--- src/rtl/datain_buf.sv ---
// datain_buf: ejection-side capture buffer. Stores valid flits in order,
// detects end of burst by idle timeout, keeps a running XOR checksum and
// offers a registered sequential read port.
module datain_buf #(
  parameter int DEPTH        = 30,
  parameter int AW           = 5,
  parameter int IDLE_TIMEOUT = 8
) (
  input  logic          clk,
  input  logic          rst,
  input  logic [19:0]   datain,
  input  logic          in_valid,
  input  logic          clear,
  input  logic          rd_en,
  output logic [19:0]   rd_data,
  output logic          rd_valid,
  output logic [AW:0]   count,
  output logic          full,
  output logic          dropped,
  output logic          done,
  output logic [19:0]   checksum
);

  // state   | meaning
  // S_IDLE  | armed, nothing stored yet
  // S_CAPTURE | burst in progress, counting idle cycles since last flit
  // S_DONE  | idle timeout reached; new flits are discarded until clear/rst
  typedef enum logic [1:0] {S_IDLE, S_CAPTURE, S_DONE} state_t;

  localparam int            IW      = $clog2(IDLE_TIMEOUT + 1);
  localparam logic [AW:0]   DEPTH_C = (AW+1)'(DEPTH);
  localparam logic [IW-1:0] TMO_M1  = IW'(IDLE_TIMEOUT - 1);

  logic [19:0]   mem_q [DEPTH];

  state_t        state_q, state_d;
  logic [AW-1:0] wr_ptr_q, wr_ptr_d;
  logic [AW:0]   rd_ptr_q, rd_ptr_d;
  logic [AW:0]   count_q, count_d;
  logic [IW-1:0] idle_cnt_q, idle_cnt_d;
  logic          dropped_q, dropped_d;
  logic          done_q, done_d;
  logic [19:0]   checksum_q, checksum_d;
  logic [19:0]   rd_data_q, rd_data_d;
  logic          rd_valid_q, rd_valid_d;
  logic          wr_en;

  assign full     = (count_q == DEPTH_C);
  assign count    = count_q;
  assign dropped  = dropped_q;
  assign done     = done_q;
  assign checksum = checksum_q;
  assign rd_data  = rd_data_q;
  assign rd_valid = rd_valid_q;

  // Next-state logic: clear dominates; capture and read proceed independently.
  always_comb begin
    state_d    = state_q;
    wr_ptr_d   = wr_ptr_q;
    rd_ptr_d   = rd_ptr_q;
    count_d    = count_q;
    idle_cnt_d = idle_cnt_q;
    dropped_d  = dropped_q;
    done_d     = done_q;
    checksum_d = checksum_q;
    rd_data_d  = rd_data_q;
    rd_valid_d = 1'b0;
    wr_en      = 1'b0;
    if (clear) begin
      state_d    = S_IDLE;
      wr_ptr_d   = '0;
      rd_ptr_d   = '0;
      count_d    = '0;
      idle_cnt_d = '0;
      dropped_d  = 1'b0;
      done_d     = 1'b0;
      checksum_d = '0;
      rd_data_d  = '0;
    end else begin
      case (state_q)
        S_IDLE: begin
          if (in_valid) begin
            wr_en      = 1'b1;
            wr_ptr_d   = wr_ptr_q + 1'b1;
            count_d    = (AW+1)'(1);
            checksum_d = datain;
            idle_cnt_d = '0;
            state_d    = S_CAPTURE;
          end
        end
        S_CAPTURE: begin
          if (in_valid) begin
            idle_cnt_d = '0;
            if (!full) begin
              wr_en      = 1'b1;
              wr_ptr_d   = wr_ptr_q + 1'b1;
              count_d    = count_q + 1'b1;
              checksum_d = checksum_q ^ datain;
            end else begin
              dropped_d = 1'b1;
            end
          end else if (idle_cnt_q == TMO_M1) begin
            idle_cnt_d = idle_cnt_q + 1'b1;
            done_d     = 1'b1;
            state_d    = S_DONE;
          end else begin
            idle_cnt_d = idle_cnt_q + 1'b1;
          end
        end
        S_DONE: begin
          if (in_valid) dropped_d = 1'b1;
        end
        default: state_d = S_IDLE;
      endcase
      // Pre-edge count is used, so an entry written this edge is not yet readable.
      if (rd_en && (rd_ptr_q < count_q)) begin
        rd_data_d  = mem_q[rd_ptr_q[AW-1:0]];
        rd_valid_d = 1'b1;
        rd_ptr_d   = rd_ptr_q + 1'b1;
      end
    end
  end

  // Control and output registers with asynchronous reset.
  always_ff @(posedge clk or posedge rst) begin
    if (rst) begin
      state_q    <= S_IDLE;
      wr_ptr_q   <= '0;
      rd_ptr_q   <= '0;
      count_q    <= '0;
      idle_cnt_q <= '0;
      dropped_q  <= 1'b0;
      done_q     <= 1'b0;
      checksum_q <= '0;
      rd_data_q  <= '0;
      rd_valid_q <= 1'b0;
    end else begin
      state_q    <= state_d;
      wr_ptr_q   <= wr_ptr_d;
      rd_ptr_q   <= rd_ptr_d;
      count_q    <= count_d;
      idle_cnt_q <= idle_cnt_d;
      dropped_q  <= dropped_d;
      done_q     <= done_d;
      checksum_q <= checksum_d;
      rd_data_q  <= rd_data_d;
      rd_valid_q <= rd_valid_d;
    end
  end

  // Flit storage; contents are intentionally left unreset.
  always_ff @(posedge clk) begin
    if (wr_en && !rst) mem_q[wr_ptr_q] <= datain;
  end

endmodule

--- config.mk ---
export PLATFORM = ihp-sg13g2
export DESIGN_NAME = datain_buf
export DESIGN_NICKNAME = d
export VERILOG_FILES = /design/src/rtl/datain_buf.sv
export SDC_FILE = /design/constraint.sdc
export NUM_CORES = 1
export LEC_CHECK = 0
export ABC_CLOCK_PERIOD_IN_PS = 8400
export BUFFER_PORTS_ARGS = -buffer_cell sg13g2_buf_2
export CAP_MARGIN = 20
export CORE_MARGIN = 25
export CORE_UTILIZATION = 50
export CTS_CLUSTER_SIZE = 5
export DETAILED_ROUTE_END_ITERATION = 10
export GPL_TIMING_DRIVEN = 0
export MAX_ROUTING_LAYER = Metal4
export PLACE_DENSITY_LB_ADDON = 0.15
export REMOVE_ABC_BUFFERS = 1
export SYNTH_ARGS = -nofsm -noshare
export SYNTH_HDL_FRONTEND = slang
export SYNTH_SLANG_ARGS = --single-unit
--- constraint.sdc ---
create_clock -name clk -period 8.4 [get_ports clk]
set_input_delay 1.68 -clock clk [delete_from_list [all_inputs] [get_ports clk]]
set_output_delay 1.68 -clock clk [all_outputs]
set_load 0.05 [all_outputs]
* Word level (Yosys, flattened, before mapping)
Memories as Yosys holds them, arrays and structs flattened.
Index checks and enable logic that the tools add are counted.
** Operators by class
- Bitwise operators :: 1
- Add/sub/neg operators :: 4
- Equality and inequality tests :: 13
- $lt $le $gt $ge :: 1
- Muxes and demuxes :: 46
- Reduce and logical (&&, ||, !) cells :: 14
** Operators by type and width (number)
- $mux W20 :: 6
- $pmux W20 S2 :: 1
- $mux W6 :: 6
- $ne A3 B3 Y1 const B :: 7
- $mux W5 :: 4
- $xor A20 B20 Y20 :: 1
- $mux W1 :: 16
- $add A6 B1 Y6 const B :: 2
- $mux W4 :: 3
- $pmux W6 S2 :: 1
- $reduce_and A4 Y1 :: 3
- $pmux W5 S2 :: 1
- $mux W2 :: 4
- $pmux W4 S2 :: 1
- $eq A6 B5 Y1 const B :: 1
- $lt A6 B6 Y1 :: 1
- $pmux W2 S3 :: 1
- $reduce_bool A2 Y1 :: 3
- $reduce_bool A3 Y1 :: 2
- $add A5 B1 Y5 const B :: 1
- $add A4 B1 Y4 const B :: 1
- $eq A4 B3 Y1 const B :: 1
- $pmux W1 S2 :: 2
- $reduce_and A3 Y1 :: 1
- 8 further kinds :: 9
** Word-level totals
- Word-level logic and storage cells :: 90
- Output and inout port bits :: 50
- Bits of input ports :: 25
- Register bits after elaboration :: 66
- Memories kept :: 1
- Bits in writable memories :: 600
** Memories
- mem_q :: depth 30, width 20, read ports 1, clocked after Yosys merged registers in 0, wr ports 1, RTL line 34 : logic [19:0] mem_q [DEPTH];

* Logic depth before layout (Yosys ltp)
- Word-level depth :: 8
- Gate-level depth with buffers :: 11

* Worst setup path after synthesis
OpenSTA, ideal clock, no wires.
- Kind :: input to register
- Start :: input rst
- End :: memory mem_q[8][0]
- Setup time :: 0.122 ns
- Arrival time :: 3.749 ns
- Path slack :: 4.528 ns
- Stages on the path :: 7
- Cell sequence :: inv_1 > nand2_1 > or4_1 > buf_8 > nor4_2 > buf_8 > mux2_1
** Between the ends
- Longest elaborated chain between the ends :: 4
** Ends and longest elaborated chain
- from (decl) :: RTL line 10 : input logic rst,
- $logic_not A1 Y1 :: RTL line 153 : if (wr_en && !rst) mem_q[wr_ptr_q] <= datain;
- $logic_and A1 B1 Y1 :: RTL line 153
- $mux W1 :: RTL line 153
- $mux W1 (not written as such) :: RTL line 153
- to (decl) :: RTL line 34
Every way passes these cells.

* Worst setup path after layout
- Start :: input clear
- End :: memory mem_q[8][8]
** Between the ends
- Longest elaborated chain between the ends :: 4
** Ends and longest elaborated chain
- from (decl) :: RTL line 13 : input logic clear,
- $mux W1 :: RTL line 69 : if (clear) begin
- $logic_and A1 B1 Y1 :: RTL line 153
- $mux W1 :: RTL line 153
- $mux W1 (not written as such) :: RTL line 153
Every way passes these cells.

==> results.sh <==
export IMPL_status="finished, violations left"
export IMPL_violations="fanout limit"
export IMPL_grt_max_degree=17
export IMPL_synth_seq_cells=666
export IMPL_max_vdd_ir_drop_mv=2.44
export IMPL_critPathRequiredTime_ns=8.68
export IMPL_max_cap_viol_count=0
export IMPL_fin_cells=3121
export IMPL_grt_pass1_vias=21352
export IMPL_drtIter0Drc=1251
export IMPL_cts_sinks=666
export IMPL_area_growth_pct=21.6
export IMPL_n_fill_cell=5168
export IMPL_slew_viol_final=0
export IMPL_postCtsSetupBuffers=0
export IMPL_grt_pass1_wl_um=189000
export IMPL_fin_crit_sh_pct=54.6
export IMPL_place_congestion=0.601
export IMPL_fp_dieW_um=390
export IMPL_hold_class="flip-flop to flip-flop"
export IMPL_port_buffers=74
export IMPL_yosysTopAreaCell="dfrbpq_1"
export IMPL_clock_path_buffers=4
export IMPL_worst_ep_arrival_time_ns=4.87
export IMPL_diodes=0
export IMPL_rsz0062_at_grt="no"
export IMPL_synth_top_area_share_pct=56.4
export IMPL_synthFlopType="dfrbpq_1"
export IMPL_hpwl_um=99700
export IMPL_fp_row_count=89
export IMPL_nWellTaps=0
export IMPL_drv_fanout=1
export IMPL_drcViolationCount=0
export IMPL_final_nets=3140
export IMPL_layout_drive_gt1_share_pct=9.39
export IMPL_cts_root_buffer="buf_16"
export IMPL_yosysWarningCount=1
export IMPL_crit_path_start_kind="primary input"
export IMPL_coreArea_um2=114000
export IMPL_multi_input_area_um2=21600
export IMPL_regArea_um2=32600
export IMPL_setup_violations=0
export IMPL_ys_types=41
export IMPL_drt_pass1_iter_count=5
export IMPL_cp_max_fo=8
export IMPL_clock_fmax_mhz=218
export IMPL_cts_tree="built"
export IMPL_die_h_um=390
export IMPL_ant_nets=0
export IMPL_utilization_pct=61.7
export IMPL_fin_area_um2=70400
export IMPL_clk_pin_slew_ns=0.02
export IMPL_htreeDepth=5
export IMPL_avgSynthCellArea_um2=26.5
export IMPL_routed_via_density=6.40
export IMPL_fin_crit_ns=4.59
export IMPL_initial_utilization_pct=50.7
export IMPL_ys_seq_area_share_pct=56.4
export IMPL_dp_cells=2930
export IMPL_criticalPathCategory="primary input to flip-flop"
export IMPL_synthTopCellsByArea="dfrbpq_1 (56%), mux2_1 (21%), mux4_1 (9.4%)"
export IMPL_num_io_pins=75
export IMPL_synthTopCellsByCount="dfrbpq_1 (666), mux2_1 (663), mux4_1 (143)"
export IMPL_worstSkewPairLatency_ns=0.41
export IMPL_p_leak_uw=3.30
export IMPL_holdWs_ns=0.288
export IMPL_powerDensity_nw_per_um2=136
export IMPL_die_area_um2=152000
export IMPL_numCtsBuffers=183
export IMPL_yosys_area_share_simple_pct=4.06
export IMPL_worstMarginPinSlew_ns=0.707
export IMPL_synth_compound_area_share_pct=2.64
export IMPL_netlist_area_um2=57900
export IMPL_grt_remaining_overflow=0
export IMPL_num_vias=19970
export IMPL_synth_comb_area_leader="multiplexers"
export IMPL_cts_hold_buf=0
export IMPL_setup_tns_final_ns=0
export IMPL_antenna_found_initial=3
export IMPL_wl_per_cell_um=42.5
export IMPL_muxShareOfSynthArea_pct=30.2
export IMPL_synthXorXnorAreaFrac_pct=0.501
export IMPL_hold_viol=0
export IMPL_end_kind="flip-flop"
export IMPL_placed_cell_area_um2=61800
export IMPL_cts_resized=0
export IMPL_skew_ns=0.0139
export IMPL_yosysMostFrequentCell="dfrbpq_1"
export IMPL_wl_um=133000
export IMPL_slew_headroom_pct=71.8
export IMPL_grt_usage_pct=15.4
export IMPL_synthCells=2183
==> sequential cells by signal (all words and copies together) (netlist names) <==
register,cells
wr_ptr_q,5
rd_ptr_q,6
done,1
rd_data,20
rd_valid,1
count,6
idle_cnt_q,4
state_q,2
checksum,20
dropped,1
mem_q,600
==> critical path, cell delays in order <==
cell and delay, ns:
buf_2 0.06, buf_1 0.17, buf_1 0.17, inv_1 0.05, buf_1 0.22, buf_1 0.27, nand2_1 0.19, or4_1 0.36
nor4_2 0.42, buf_1 0.47, buf_1 0.53, mux2_1 0.26
==> cell families after synthesis <==
family,Yosys count
buf+inv,276
mux,806
compound gates,155
xor+xnor,20
other cells,1
flops,666
simple gates,259
==> where the power goes <==
group,switching [uW],internal (uW)
Clock,1240,3270
Combinational,243,258
Sequential,51.0,4490
Total,1530,8020
==> worst paths after layout <==
kind,startpoint,end,slack (ns),depth (start not counted)
max in group asynchronous,rst,rd_valid$_DFF_PP0_,5.87,5
hold reg to reg,done$_DFFE_PP0P_,done$_DFFE_PP0P_,0.29,2
hold / removal,done$_DFFE_PP0P_,done$_DFFE_PP0P_,0.29,2
setup / recovery,clear,mem_q[8][8]$_DFFE_PP_,3.81,12
min in group asynchronous,rst,state_q[1]$_DFFE_PP0P_,1.86,3
setup reg to reg,count[0]$_DFFE_PP0P_,mem_q[17][16]$_DFFE_PP_,5.16,10
==> routing by layer <==
layer / track usage [%] / routed length [um] / vias to the layer above / part of all wire (%)
Metal5: - / 0 / - / 0
Metal4: 0.319 / 4530 / 0 / 3.4
Metal3: 18.1 / 60100 / 477 / 45
Metal2: 27.0 / 68000 / 9608 / 51
Metal1: - / - / 9885 / -
==> stage by stage <==
| step | setup WS, ns | total power (uW) |
|---|---|---|
| 6_report | 3.81 | 9560 |
| 5_1_grt | 3.64 | 9740 |
| 4_1_cts | 3.85 | 9550 |
| 3_5_place_dp | 3.39 | 5070 |
| 3_3_place_gp | -1.15 | 5200 |
| 2_1_floorplan | 2.41 | 5000 |
==> placed cells by master, fill, tap and decap left out, drive strengths merged <==
| master | n |
|---|---|
| xor2 | 2 |
| mux2 | 663 |
| or2 | 4 |
| nor3 | 11 |
| a21o | 4 |
| xnor2 | 18 |
| and2 | 20 |
| tiehi | 600 |
| nand2 | 54 |
| inv | 19 |
| a22oi | 23 |
| dfrbpq | 666 |
| and4 | 1 |
| and3 | 2 |
| mux4 | 143 |
| o21ai | 73 |
| nand4 | 13 |
| buf | 596 |
| or4 | 2 |
| or3 | 2 |
| nand3b | 3 |
| nor2 | 59 |
| a21oi | 44 |
| nor4 | 5 |
| a221oi | 11 |
| nand2b | 32 |
| nor2b | 21 |
| nand3 | 30 |
==> cell type report <==
cell class,count,share of cell area (%)
inverters,18,0.144
repair buffers,406,4.38
clock buffers,190,12.2
clock inverters,1,0.00773
multi-input cells,1240,30.7
flip-flops and latches,666,46.3
tie cells,600,6.18
Note: power is estimated with default switching activity, not from simulation.
